==> src/rtl/mem_pkg.sv <==
// rtl/mem_pkg.sv - shared types and constants for the memory access stage
//
// Holds the stage FSM encoding, the datapath width, the wait-counter width
// and the default dm_ack timeout. No ports; imported by the interface and
// the stage top.
package mem_pkg;

    localparam int XLEN            = 64;
    localparam int WAIT_W          = 10;
    localparam int TIMEOUT_DEFAULT = 255;

    typedef enum logic [1:0] {
        IDLE   = 2'd0,
        ACCESS = 2'd1,
        DONE   = 2'd2
    } mem_state_e;

    // Doubleword accesses only: the low three address bits must be zero.
    function automatic logic is_dword_aligned(input logic [2:0] addr_lo);
        return addr_lo == 3'b000;
    endfunction

endpackage

==> src/rtl/mem_access_stage_if.sv <==
// rtl/mem_access_stage_if.sv - data-memory request/response bus
//
// Signals:
//   dm_req    request strobe, held until the ack cycle
//   dm_we     write enable (valid while dm_req)
//   dm_addr   byte address (valid while dm_req)
//   dm_wdata  store data (valid while dm_req)
//   dm_ack    one-cycle completion pulse from memory
//   dm_rdata  load data, valid with dm_ack
// Modports: master = pipeline stage, slave = memory.
interface mem_access_stage_if;
    import mem_pkg::*;

    logic            dm_req;
    logic            dm_we;
    logic [XLEN-1:0] dm_addr;
    logic [XLEN-1:0] dm_wdata;
    logic            dm_ack;
    logic [XLEN-1:0] dm_rdata;

    modport master (
        output dm_req,
        output dm_we,
        output dm_addr,
        output dm_wdata,
        input  dm_ack,
        input  dm_rdata
    );

    modport slave (
        input  dm_req,
        input  dm_we,
        input  dm_addr,
        input  dm_wdata,
        output dm_ack,
        output dm_rdata
    );

endinterface

==> src/rtl/flopenr.sv <==
// rtl/flopenr.sv - enabled register with asynchronous active-high reset
//
// Ports:
//   clk    rising-edge clock
//   reset  asynchronous active-high reset, clears q
//   en     load enable
//   d      next value
//   q      registered value
module flopenr #(
    parameter int WIDTH = 8
) (
    input  logic             clk,
    input  logic             reset,
    input  logic             en,
    input  logic [WIDTH-1:0] d,
    output logic [WIDTH-1:0] q
);

    always_ff @(posedge clk or posedge reset) begin
        if (reset) begin
            q <= '0;
        end else if (en) begin
            q <= d;
        end
    end

endmodule

==> src/rtl/mem_access_stage.sv <==
// rtl/mem_access_stage.sv - pipeline memory stage with data-memory handshake
//
// Captures execute-stage results, performs at most one data-memory access per
// instruction, and hands results to writeback with a one-cycle valid_M pulse.
//
// Ports:
//   clk, reset                      clock, asynchronous active-high reset
//   valid_E                         execute stage presents an instruction
//   Branch_E, memRead_E, memWrite_E control bits
//   PCBranch_E, aluResult_E,
//   writeData_E, zero_E             execute results
//   stall_M                         upstream must hold its inputs
//   dm (master)                     data-memory request/response bus
//   valid_M                         writeback results complete (pulse)
//   aluResult_M, readData_M         writeback results
//   PCSrc_M, PCBranch_M             branch select and target
//   align_fault, bus_error          one-cycle error pulses
module mem_access_stage
    import mem_pkg::*;
#(
    parameter int TIMEOUT = TIMEOUT_DEFAULT
) (
    input  logic               clk,
    input  logic               reset,
    input  logic               valid_E,
    input  logic               Branch_E,
    input  logic               memRead_E,
    input  logic               memWrite_E,
    input  logic [XLEN-1:0]    PCBranch_E,
    input  logic [XLEN-1:0]    aluResult_E,
    input  logic [XLEN-1:0]    writeData_E,
    input  logic               zero_E,
    output logic               stall_M,
    mem_access_stage_if.master dm,
    output logic               valid_M,
    output logic [XLEN-1:0]    aluResult_M,
    output logic [XLEN-1:0]    readData_M,
    output logic               PCSrc_M,
    output logic [XLEN-1:0]    PCBranch_M,
    output logic               align_fault,
    output logic               bus_error
);

    // Counter value seen in the last ACCESS cycle allowed before abort.
    localparam logic [WAIT_W-1:0] WAIT_LAST = WAIT_W'(TIMEOUT - 1);

    mem_state_e        state_q, state_d;
    logic [WAIT_W-1:0] wait_cnt_q, wait_cnt_d;
    logic              dm_req_q, dm_req_d;
    logic              valid_q, valid_d;
    logic              pcsrc_q, pcsrc_d;
    logic              align_fault_q, align_fault_d;
    logic              bus_error_q, bus_error_d;

    logic              branch_m, memread_m, memwrite_m, zero_m;
    logic [XLEN-1:0]   pcbranch_m, alu_m, wdata_m, rdata_m;

    logic              capture_en;
    logic              rdata_en;

    // Capture only happens in IDLE and DONE. The ack cycle also drops stall_M,
    // but the M registers still feed the DONE cycle that follows, so they
    // cannot be overwritten there.
    assign capture_en = valid_E && (state_q != ACCESS);

    // Both memRead and memWrite set is a store, so it never loads readData_M.
    assign rdata_en = (state_q == ACCESS) && dm.dm_ack && memread_m && !memwrite_m;

    flopenr #(.WIDTH(1)) u_branch_m (
        .clk(clk), .reset(reset), .en(capture_en), .d(Branch_E), .q(branch_m)
    );
    flopenr #(.WIDTH(1)) u_memread_m (
        .clk(clk), .reset(reset), .en(capture_en), .d(memRead_E), .q(memread_m)
    );
    flopenr #(.WIDTH(1)) u_memwrite_m (
        .clk(clk), .reset(reset), .en(capture_en), .d(memWrite_E), .q(memwrite_m)
    );
    flopenr #(.WIDTH(1)) u_zero_m (
        .clk(clk), .reset(reset), .en(capture_en), .d(zero_E), .q(zero_m)
    );
    flopenr #(.WIDTH(XLEN)) u_pcbranch_m (
        .clk(clk), .reset(reset), .en(capture_en), .d(PCBranch_E), .q(pcbranch_m)
    );
    flopenr #(.WIDTH(XLEN)) u_alu_m (
        .clk(clk), .reset(reset), .en(capture_en), .d(aluResult_E), .q(alu_m)
    );
    flopenr #(.WIDTH(XLEN)) u_wdata_m (
        .clk(clk), .reset(reset), .en(capture_en), .d(writeData_E), .q(wdata_m)
    );
    flopenr #(.WIDTH(XLEN)) u_rdata_m (
        .clk(clk), .reset(reset), .en(rdata_en), .d(dm.dm_rdata), .q(rdata_m)
    );

    // Next-state and next-output logic. Every registered output defaults to
    // zero so pulses last exactly one cycle.
    always_comb begin
        state_d       = state_q;
        wait_cnt_d    = wait_cnt_q;
        dm_req_d      = 1'b0;
        valid_d       = 1'b0;
        pcsrc_d       = 1'b0;
        align_fault_d = 1'b0;
        bus_error_d   = 1'b0;

        unique case (state_q)
            ACCESS: begin
                if (dm.dm_ack) begin
                    // Ack wins over timeout when both land on the same cycle.
                    state_d = DONE;
                    valid_d = 1'b1;
                    pcsrc_d = branch_m & zero_m;
                end else if (wait_cnt_q == WAIT_LAST) begin
                    state_d     = DONE;
                    bus_error_d = 1'b1;
                    pcsrc_d     = branch_m & zero_m;
                end else begin
                    wait_cnt_d = wait_cnt_q + 1'b1;
                    dm_req_d   = 1'b1;
                end
            end

            default: begin
                // IDLE and DONE behave the same: capture if offered, else idle.
                if (valid_E) begin
                    if (memRead_E || memWrite_E) begin
                        if (is_dword_aligned(aluResult_E[2:0])) begin
                            state_d    = ACCESS;
                            wait_cnt_d = '0;
                            dm_req_d   = 1'b1;
                        end else begin
                            state_d       = DONE;
                            align_fault_d = 1'b1;
                            pcsrc_d       = Branch_E & zero_E;
                        end
                    end else begin
                        state_d = DONE;
                        valid_d = 1'b1;
                        pcsrc_d = Branch_E & zero_E;
                    end
                end else begin
                    state_d = IDLE;
                end
            end
        endcase
    end

    always_ff @(posedge clk or posedge reset) begin
        if (reset) begin
            state_q       <= IDLE;
            wait_cnt_q    <= '0;
            dm_req_q      <= 1'b0;
            valid_q       <= 1'b0;
            pcsrc_q       <= 1'b0;
            align_fault_q <= 1'b0;
            bus_error_q   <= 1'b0;
        end else begin
            state_q       <= state_d;
            wait_cnt_q    <= wait_cnt_d;
            dm_req_q      <= dm_req_d;
            valid_q       <= valid_d;
            pcsrc_q       <= pcsrc_d;
            align_fault_q <= align_fault_d;
            bus_error_q   <= bus_error_d;
        end
    end

    // The ack cycle releases the stall combinationally so upstream can move on.
    assign stall_M     = (state_q == ACCESS) && !dm.dm_ack;

    assign dm.dm_req   = dm_req_q;
    assign dm.dm_we    = dm_req_q & memwrite_m;
    assign dm.dm_addr  = alu_m;
    assign dm.dm_wdata = wdata_m;

    assign valid_M     = valid_q;
    assign aluResult_M = alu_m;
    assign readData_M  = rdata_m;
    assign PCSrc_M     = pcsrc_q;
    assign PCBranch_M  = pcbranch_m;
    assign align_fault = align_fault_q;
    assign bus_error   = bus_error_q;

endmodule

==> src/flat_wrapper.sv <==
// flat-port wrapper written by rule: the top's interface ports become plain ports
module mem_access_stage_flat import mem_pkg::*;
#(
    parameter int TIMEOUT = TIMEOUT_DEFAULT
)
  (clk, reset, valid_E, Branch_E, memRead_E, memWrite_E, PCBranch_E, aluResult_E, writeData_E, zero_E, stall_M, valid_M, aluResult_M, readData_M, PCSrc_M, PCBranch_M, align_fault, bus_error, dm_dm_req, dm_dm_we, dm_dm_addr, dm_dm_wdata, dm_dm_ack, dm_dm_rdata);
  mem_access_stage_if dm_i ();
  input  logic clk;
  input  logic reset;
  input  logic valid_E;
  input  logic Branch_E;
  input  logic memRead_E;
  input  logic memWrite_E;
  input  logic [XLEN-1:0] PCBranch_E;
  input  logic [XLEN-1:0] aluResult_E;
  input  logic [XLEN-1:0] writeData_E;
  input  logic zero_E;
  output logic stall_M;
  output logic valid_M;
  output logic [XLEN-1:0] aluResult_M;
  output logic [XLEN-1:0] readData_M;
  output logic PCSrc_M;
  output logic [XLEN-1:0] PCBranch_M;
  output logic align_fault;
  output logic bus_error;
  output wire logic [$bits(dm_i.dm_req)-1:0] dm_dm_req;
  output wire logic [$bits(dm_i.dm_we)-1:0] dm_dm_we;
  output wire logic [$bits(dm_i.dm_addr)-1:0] dm_dm_addr;
  output wire logic [$bits(dm_i.dm_wdata)-1:0] dm_dm_wdata;
  input wire logic [$bits(dm_i.dm_ack)-1:0] dm_dm_ack;
  input wire logic [$bits(dm_i.dm_rdata)-1:0] dm_dm_rdata;
  assign dm_dm_req = dm_i.dm_req;
  assign dm_dm_we = dm_i.dm_we;
  assign dm_dm_addr = dm_i.dm_addr;
  assign dm_dm_wdata = dm_i.dm_wdata;
  assign dm_i.dm_ack = dm_dm_ack;
  assign dm_i.dm_rdata = dm_dm_rdata;
  mem_access_stage #(.TIMEOUT(TIMEOUT)) u_core (.clk(clk), .reset(reset), .valid_E(valid_E), .Branch_E(Branch_E), .memRead_E(memRead_E), .memWrite_E(memWrite_E), .PCBranch_E(PCBranch_E), .aluResult_E(aluResult_E), .writeData_E(writeData_E), .zero_E(zero_E), .stall_M(stall_M), .dm(dm_i), .valid_M(valid_M), .aluResult_M(aluResult_M), .readData_M(readData_M), .PCSrc_M(PCSrc_M), .PCBranch_M(PCBranch_M), .align_fault(align_fault), .bus_error(bus_error));
endmodule
==> config.mk <==
export PLATFORM = asap7
export DESIGN_NAME = mem_access_stage_flat
export DESIGN_NICKNAME = d
export VERILOG_FILES = /design/src/rtl/mem_pkg.sv /design/src/rtl/mem_access_stage_if.sv /design/src/rtl/flopenr.sv /design/src/rtl/mem_access_stage.sv /design/src/flat_wrapper.sv
export SDC_FILE = /design/constraint.sdc
export NUM_CORES = 1
export LEC_CHECK = 0
export BUFFER_PORTS_ARGS = -buffer_cell BUFx2_ASAP7_75t_R
export CAP_MARGIN = 5
export CORE_MARGIN = 2
export CORE_UTILIZATION = 54
export CORNER = TC
export CTS_BUF_LIST = BUFx16f_ASAP7_75t_R
export DETAILED_ROUTE_END_ITERATION = 10
export GPL_ROUTABILITY_DRIVEN = 0
export PLACE_DENSITY = 0.95
export SLEW_MARGIN = 20
export SYNTH_ARGS = -nofsm -noshare
export SYNTH_HDL_FRONTEND = slang
export SYNTH_SLANG_ARGS = --single-unit
==> constraint.sdc <==
# times in ps, capacitances in fF
create_clock -name clk -period 1350 [get_ports clk]
set_input_delay 135 -clock clk [delete_from_list [all_inputs] [get_ports clk]]
set_output_delay 135 -clock clk [all_outputs]
set_load 1 [all_outputs]
# After elaboration in Yosys (flattened, before gate mapping)
# Index checks and enable logic that the tools add are counted.
[word_totals] mem_bits_rw=0 in_bits=264 latch_bits=0 rom_bits=0 reg_bits=277 memories=0
[op_classes] n_lt_le_gt_ge=0 n_bitwise=3 n_eq_ne=6 shifts=0 reduce_logical=13 div_mod_pow=0 muxes=35 n_mul=0 addsub=1
[ops] operator="$mux W10" n=6
[ops] operator="$mux W1" n=23
[ops] operator="$mux W2" n=6
[ops] operator="$add A10 B1 Y10 const B" n=1
[ops] operator="$eq A10 B8 Y1 const B" n=1
[ops] operator="$reduce_bool A2 Y1" n=3
[ops] operator="$logic_and A1 B1 Y1" n=5
[ops] operator="$reduce_and A5 Y1" n=1
[ops] operator="$ne A2 B2 Y1 const B" n=2
[ops] operator="$and A1 B1 Y1" n=3
[ops] operator="$logic_not A3 Y1" n=1
[ops] operator="$ne A3 B3 Y1 const B" n=1
[ops] operator="$eq A2 B1 Y1 const B" n=1
[ops] operator="$logic_not A1 Y1" n=2
[ops] operator="$ne A2 B1 Y1 const B" n=1
[ops] operator="$logic_or A1 B1 Y1" n=1

# Logic depth before layout (Yosys ltp)
# Gate-level depths: netlist of run 1.
[depth] word_depth=5 mapped_depth=7 mapped_depth_nobuf=6

# Hierarchy
# From an unflattened synthesis of run 1, not the netlist that was laid out.
[unflattened] hier_cells=1527 hier_area_um2=196.291
[by_module_without_submodules] module="flopenr (u_core.u_alu_m ...)" cells_each=336 n_inst=4 area_per_inst_um2=43.740
[by_module_without_submodules] module="mem_access_stage" cells_each=159 n_inst=1 area_per_inst_um2=18.531
[by_module_without_submodules] module="flopenr (u_core.u_branch_m ...)" cells_each=6 n_inst=4 area_per_inst_um2=0.700

# Worst setup path before layout of run 1
# OpenSTA, ideal clock, no wires.
[synth_timing] kind="in2out" startpoint="input dm_dm_ack" endpoint="output stall_M" path_stages=2 path_slack_ps=1021.8 t_arrival_ps=193.2 path_cell_list="OR3x1 INVx4"
[synth_between] elab_chain_cells=2
[synth_rtl] item="start, declared" line_no="flat_wrapper.sv:30" text="input wire logic [$bits(dm_i.dm_ack)-1:0] dm_dm_ack;"
[synth_rtl] item="$logic_not A1 Y1" line_no="mem_access_stage.sv:168" text="assign stall_M = (state_q == ACCESS) && !dm.dm_ack;"
[synth_rtl] item="$logic_and A1 B1 Y1" line_no="mem_access_stage.sv:168"
[synth_rtl] item="end, declared" line_no="flat_wrapper.sv:18" text="output logic stall_M;"
# Every way passes these cells.

# Worst setup path after layout of run 1
[layout_timing] startpoint="register u_core.state_q[1]" endpoint="register u_core.u_alu_m.q[55]"
[layout_between] elab_chain_cells=2
[layout_rtl] item="start, declared" line_no="mem_access_stage.sv:47" text="mem_state_e state_q, state_d;"
[layout_rtl] item="start signal, assigned" line_no="mem_access_stage.sv:157" text="state_q <= state_d;"
[layout_rtl] item="$ne A2 B1 Y1" line_no="mem_access_stage.sv:64" text="assign capture_en = valid_E && (state_q != ACCESS);"
[layout_rtl] item="$logic_and A1 B1 Y1" line_no="mem_access_stage.sv:64"
[layout_rtl] item="end signal, assigned" line_no="flopenr.sv:21" text="q <= '0;"
[layout_rtl] item="end signal, assigned" line_no="flopenr.sv:23" text="q <= d;"
[layout_rtl] item="end, declared" line_no="flopenr.sv:16" text="output logic [WIDTH-1:0] q"
# Every way passes these cells.
# A chain may end at the register's enable or synchronous reset.

==> summary.md, run 1 <==
| Metric | Value |
|---|---|
| Status | `completed` |
| CTS root buffer | `BUFx16f` |
| Worst VDD drop | `roughly 1.1 mV` |
| Antenna Nets Post-Route | `0` |
| Starting Density | `roughly 55%` |
| Post-cts gate resize count | `0` |
| Via density | `between 6 and 7` |
| WL/cell | `2.62 um` |
| Power consumption | `589 uW` |
| Hold Fails Final Rpt | `0` |
| Leakage power | `about 0.17 uW` |
| Routed via count | `14300` |
| Cells after Synth | `1251` |
| CP Class | `reg -> reg` |
| Fmax | `around 2300 MHz` |
| Die ar. | `500 sq um` |
| Layout cell share with drive strength beyond 1 | `approximately 54%` |
| Clock Latency Late Sink | `70 ps` |
| Area Growth Syn to Fin | `31.9%` |
| DRC viols | `0` |
| Max Fanout on Critical Path | `78` |
| Max_slew headroom | `15.4%` |
| Min Clock Period, post-route | `435 ps` |
| Rows | `67` |
| Initial DRC count | `398` |
| Max Cap Viol | `0` |
| Yosys Warn Count | `1` |
| CP arrival | `between 400 and 500 ps` |
| Max H-tree Level | `1` |
| Clk slew on worst S/H paths | `16 ps` |
| Die height | `22.4 um` |
| Vias in the first global route | `13000` |
| Slew Limit Fails | `0` |
| Crit start category | `register` |
| GRT Total Usage | `12.9%` |
| Worst Max-Slew Pin Slew | `271 ps` |
| Die X | `22.4 um` |
| Synth Register Bits | `277` |
| Number of inserted diodes | `0` |
| Layout net count | `around 2300` |
| PwrDens | `approximately 2500 mW/mm^2` |
| CTS Buf Count | `16` |
| GRT overflow | `0` |
| IO Pins | `591` |
| Post-DP HPWL | `4480 um` |
| Wirelength, routed | `5670 um` |
| Unique cell type count in the Yosys netlist | `29` |
| RSZ-0062 raised after global routing | `no` |
| Post-CTS Hold Buffers | `0` |
| TritonCTS clock tree | `built` |
| Fin Setup TNS | `0 ps` |
| Skew final | `8.62 ps` |
| Hold/Removal Path Class | `reg -> reg` |
| Mapped Avg Cell Area | `0.145 sq um` |
| Largest net degree at the start of global routing | `189` |
| Final period util | `32.2%` |
| Worst path required time | `1397 ps` |
| Clock Tree Buf Depth | `3` |
| Post-CTS Setup Inserts | `0` |
| Core area | `330 sq um` |
| Setup Viol. Count Final | `0` |
| Clk sink count | `277` |
| CP Capture Type | `register` |
| # port buffers | `590` |
| Drt first pass iters | `4` |
| Register area share after synthesis | `between 50 and 60%` |
| First-pass GRT wire length | `8050 um` |
| Synthesized area | `182 sq um` |
[power breakdown]
group	switching, uW	internal (uW)	leakage (uW)	total [uW]
registers	15.9	244	0.0516	260
clock network	82.8	88.7	0.00916	172
logic	73.1	84.0	0.109	157
[metal layers]
layer | part of all wire [%] | global-route usage [%] | vias to the layer above | wire, um
M1 | - | - | 4925 | -
M2 | 26 | 24.0 | 7345 | 1450
M3 | 43 | 23.2 | 1646 | 2430
M4 | 22 | 10.5 | 388 | 1260
M5 | 9.4 | 6.60 | 2 | 533
M6 | 0 | 0 | 0 | 0
M7 | 0 | 0 | - | 0
[worst paths after layout]
path / start / cells past startpoint / slack [ps] / endpoint
worst max-delay path: u_core.state_q[1] / 4 / 915 / u_core.u_alu_m.q[55]
worst min-delay path: u_core.u_rdata_m.q[52] / 2 / 71 / u_core.u_rdata_m.q[52]
worst max register to register: u_core.state_q[1] / 4 / 915 / u_core.u_alu_m.q[55]
worst min register to register: u_core.u_rdata_m.q[52] / 2 / 71 / u_core.u_rdata_m.q[52]
max in group asynchronous: reset / 5 / 1051 / u_core.wait_cnt_q[6]
min in group asynchronous: reset / 2 / 76 / u_core.u_alu_m.q[24]
[metrics by stage]
| stage | cell area, sq um | util (%) | setup WS [ps] | instances | hold WS [ps] |
|---|---|---|---|---|---|
| after global placement | 232 | 70.4 | 895 | 2132 | 69.8 |
| after detailed placement | 232 | 70.4 | 888 | 2132 | 70.5 |
| after global routing | 240 | 72.7 | 917 | 2162 | 70.8 |
| after floorplan | 194 | - | 449 | 1527 | 67.5 |
| after CTS | 238 | 72.2 | 945 | 2158 | 70.3 |
| final | 240 | 72.7 | 915 | 2162 | 70.6 |
[registers in the layout, indices dropped and copies added (netlist names)]
name,count
u_core.bus_error,1
u_core.u_branch_m.q,1
u_core.state_q,2
u_core.u_wdata_m.q,64
u_core.dm.dm_req,1
u_core.u_rdata_m.q,64
u_core.wait_cnt_q,10
u_core.u_pcbranch_m.q,64
u_core.u_zero_m.q,1
u_core.PCSrc_M,1
u_core.u_memwrite_m.q,1
u_core.align_fault,1
u_core.valid_M,1
u_core.u_alu_m.q,64
u_core.u_memread_m.q,1
[kinds of logic after synthesis]
group / after synthesis / synth area share (%)
compound gates: 274 / 15.5
xor+xnor: 6 / 0.561
buf+inv: 397 / 11.7
flops: 277 / 57.7
other cells: 1 / 0.0240
simple gates: 296 / 14.5
[cells in the mapped netlist]
cell type	instances	share of area (%)
DFFASRHQNx1	277	58
INVx1	270	6.5
OA21x2	263	15
OR2x2	194	9.3
BUFx2	113	4.5
NAND2x1	72	3.5
BUFx3	10	0.48
OR3x1	6	0.29
NOR2x1	5	0.24
OAI21x1	5	0.32
AND2x2	4	0.19
OA211x2	4	0.26
XNOR2x1	4	0.38
AND2x4	3	0.24
AND3x1	3	0.14
OR5x1	3	0.19
OR4x1	2	0.11
XOR2x2	2	0.18
AND4x2	1	0.064
AO32x1	1	0.064
AO33x2	1	0.080
BUFx4f	1	0.064
BUFx6f	1	0.080
INVx2	1	0.032
INVx4	1	0.048
NAND2x2	1	0.080
NOR3x1	1	0.088
OR4x2	1	0.064
TIEHIx1	1	0.024
[area by class of cell]
class,instances,area [sq um]
clock buffers,17,5.45
clock inverters,9,0.525
fillers,1301,90.2
inverters,272,12.0
multi-input cells,576,55.5
flip-flops and latches,277,105
well taps,134,3.91
tie cells,277,12.1
repair buffers,600,45.4
[critical path: stages, from the launching register on]
cell and delay, ps:
DFFASRHQNx1 70, INVx2 24, OA21x2 103, BUFx3 104
OA21x2 50
[cell usage in the layout, fill, tap and decap left out, types with 3 or more instances in the layout]
cell,instances
OR3x1,6
AND3x1,3
BUFx16f,18
OAI21x1,5
DFFASRHQNx1,277
OA211x2,4
OA21x2,263
BUFx2,590
OR5x1,3
AND2x4,3
INVx4,3
TIEHIx1,277
XNOR2x1,4
NAND2x1,72
BUFx3,3
NOR2x1,5
AND2x2,4
OR2x2,194
INVx2,5
BUFx24,3
INVx1,272
No activity file was read; power rests on OpenSTA's default activity.
==> run 2: changes to the inputs <==
--- a/config.mk
+++ b/config.mk
@@ -5,15 +5,16 @@
 export SDC_FILE = /design/constraint.sdc
 export NUM_CORES = 1
 export LEC_CHECK = 0
+export ABC_AREA = 1
 export BUFFER_PORTS_ARGS = -buffer_cell BUFx2_ASAP7_75t_R
 export CAP_MARGIN = 5
 export CORE_MARGIN = 2
-export CORE_UTILIZATION = 54
+export CORE_UTILIZATION = 45
 export CORNER = TC
 export CTS_BUF_LIST = BUFx16f_ASAP7_75t_R
 export DETAILED_ROUTE_END_ITERATION = 10
 export GPL_ROUTABILITY_DRIVEN = 0
-export PLACE_DENSITY = 0.95
+export PLACE_DENSITY = 0.89
 export SLEW_MARGIN = 20
 export SYNTH_ARGS = -nofsm -noshare
 export SYNTH_HDL_FRONTEND = slang
==> constraint.sdc (replaced) <==
# times in ps, capacitances in fF
create_clock -name clk -period 370 [get_ports clk]
set_input_delay 37 -clock clk [delete_from_list [all_inputs] [get_ports clk]]
set_output_delay 37 -clock clk [all_outputs]
set_load 1 [all_outputs]
==> summary.md, run 2 <==
| Metric | Value |
|---|---|
| Status | `completed` |
| Vias in the first global route | `15200` |
| Clock Latency Late Sink | `between 60 and 70 ps` |
| # port buffers | `590` |
| Area of the multi-input gates | `54.0 sq um` |
| Post-synth top cells | `DFFASRHQNx1, INVx1, AO21x1` |
| Most frequent cells in the layout | `BUFx2, DFFASRHQNx1, TIEHIx1, INVx1, AO21x1` |
| Synth Register Bits | `277` |
| Max H-tree Level | `1` |
| Largest area contributor in the netlist | `DFFASRHQNx1` |
| Post-synth top area share | `58.3%` |
| Drt first pass iters | `4` |
| Yosys Warn Count | `1` |
| Initial DRC count | `645` |
| Worst path required time | `431 ps` |
| GRT Total Usage | `approximately an eighth` |
| Clock Tree Buf Depth | `3` |
| Most Crowded Layer GR | `M2` |
| GRT M3 Usage | `25.1%` |
| Fmax | `3280 MHz` |
| Core area | `393 sq um` |
| CTS Buf Count | `16` |
| FF-to-FF End | `u_core.u_rdata_m.q[5]` |
| Max Fanout on Critical Path | `36` |
| WL/cell | `~2.6 um` |
| Min Clock Period, post-route | `305 ps` |
| Antenna Nets Post-Route | `0` |
| Leakage power | `about 0.18 uW` |
| Reg area | `105 sq um` |
| Post-cts gate resize count | `0` |
| CP Capture Type | `register` |
| Post-route insts no fill | `2505` |
| Via density | `6.56` |
| Most common cell in the synthesized netlist | `DFFASRHQNx1` |
| Rows | `73` |
| Layout cell share with drive strength beyond 1 | `a little under 50%` |
| R2r startpoint | `u_core.state_q[0]` |
| Clk sink count | `277` |
| Cells after Synth | `roughly 1300` |
| DRC viols | `0` |
| Die height | `24.0 um` |
| Worst Max-Slew Pin Slew | `189 ps` |
| CP Class | `reg -> reg` |
| Ys async rst share | `100%` |
| Layout net count | `2615` |
| GRT overflow | `0` |
| Unique cell type count in the Yosys netlist | `22` |
| PwrDens | `approximately 8500 mW/mm^2` |
| Slew Limit Fails | `0` |
| Die X | `around 24 um` |
| Mapped Avg Cell Area | `between 0.1 and 0.15 sq um` |
| GR Util M2 | `26.2%` |
| Register area share after synthesis | `between 50% and 60%` |
| First-pass GRT wire length | `approximately 9600 um` |
| Synthesized area | `180 sq um` |
| Final Core Density | `about two thirds` |
| Die ar. | `around 580 sq um` |
| Number of inserted diodes | `0` |
| TritonCTS clock tree | `built` |
| Critical path startpoint | `u_core.state_q[0]` |
| Hold/Removal Path Class | `in -> reg` |
| Hold Fails Final Rpt | `0` |
| Post-DP HPWL | `4490 um` |
| CP arrival | `366 ps` |
| Final period util | `82.4%` |
| Fin area | `261 sq um` |
| Skew final | `6.75 ps` |
| Global Route M4 Usage | `9.69%` |
| Routed via count | `approximately 16000` |
| Area Growth Syn to Fin | `44.6%` |
| Placed inst area | `234 sq um` |
| Ys flop type | `DFFASRHQNx1` |
| Synth area leaders | `DFFASRHQNx1, AO21x1, AND2x2` |
| Setup Viol. Count Final | `0` |
| Placed Cells | `about 2200` |
| CTS root buffer | `BUFx16f` |
| Crit start category | `register` |
| Starting Density | `45.9%` |
| Max_slew headroom | `41.0%` |
| IO Pins | `591` |
| Setup crit end | `u_core.u_rdata_m.q[5]` |
| RSZ-0062 raised after global routing | `no` |
| Setup slack, reg-to-reg | `approximately 65 ps` |
| Fillers | `1375` |
| Largest net degree at the start of global routing | `between 100 and 150` |
| Fin Setup TNS | `0 ps` |
| Worst VDD drop | `around 3.8 mV` |
| Wirelength, routed | `6580 um` |
| Clk slew on worst S/H paths | `22 ps` |
| Max Cap Viol | `0` |
| FF-to-FF path depth | `6` |
| Commonest non-fill, non-tap cell in the layout | `BUFx2` |
==> run 2: changes by cell type after synthesis, sizes merged, moves of 5 or more <==
cell and delta:
AO21 +267, INV +5, OR2 -194, NAND2 -52
OA21 -261, OAI21 +8, AND2 +189, NOR2 +80
AOI21 +5
==> run 2: per-layer routing <==
layer	routed length, um	vias up	share of wire [%]
M4	1490	336	23
M5	342	6	5.2
M2	1820	8312	28
M1	-	5611	-
M3	2930	2165	45
M6	4	0	0.061
M7	0	-	0
==> run 2: timing repair <==
action                                  CTS  global route
hold endpoints to repair                271             8
endpoints found under the setup margin    0             0
hold buffers                            275             8
setup buffers                             0             0
==> run 2: worst max-delay path, cell delays in order (launching register included) <==
cell,delay [ps]
DFFASRHQNx1,68
INVx2,16
AND3x1,29
AND3x1,51
BUFx3,69
NOR2x1,26
AO21x1,26
==> run 2: worst min-delay path by stage <==
stage / startpoint / to / slack, ps / cells after the start
2_1_floorplan: dm_dm_ack / u_core.PCSrc_M / 45 / 2
4_1_cts: aluResult_E[63] / u_core.u_alu_m.q[63] / 0.1 / 3
3_3_place_gp: reset / u_core.u_wdata_m.q[62] / 51 / 2
6_report: writeData_E[13] / u_core.u_wdata_m.q[13] / 0.4 / 3
5_1_grt: dm_dm_rdata[40] / u_core.u_rdata_m.q[40] / 0.07 / 3
3_5_place_dp: reset / u_core.u_pcbranch_m.q[9] / 60 / 2
==> run 2: where the power goes <==
part | total [uW] | switching, uW | internal [uW]
Clock | 633 | 310 | 324
Sequential | 929 | 65.1 | 864
Combinational | 658 | 319 | 339
Total | 2220 | 694 | 1530
==> run 2: kinds of logic after synthesis <==
| logic type | after synthesis | share of synthesized area (%) |
|---|---|---|
| simple gates | 313 | 15.5 |
| buf+inv | 399 | 11.7 |
| flops | 277 | 58.3 |
| xor+xnor | 2 | 0.178 |
| compound gates | 288 | 14.3 |
| other cells | 1 | 0.0243 |
==> run 2: metrics by stage <==
step | setup slack, ps | hold WS, ps | power, uW
4_1_cts | 69.8 | 0.107 | 2190
5_1_grt | 53.2 | 0.0696 | 2280
3_5_place_dp | 74.7 | 59.8 | 1520
2_1_floorplan | 88.3 | 44.6 | 1290
6_report | 65.0 | 0.450 | 2220
3_3_place_gp | 81.5 | 50.9 | 1510
==> run 2: area by class of cell <==
| cell class | instances | share of cell area (%) |
|---|---|---|
| Inverter | 277 | 4.72 |
| Clock inverter | 9 | 0.201 |
| Tie cell | 277 | 4.65 |
| Tap cell | 146 | 1.63 |
| Multi-Input combinational cell | 603 | 20.7 |
| Sequential cell | 277 | 40.3 |
| Clock buffer | 17 | 2.09 |
| Timing Repair Buffer | 899 | 25.7 |
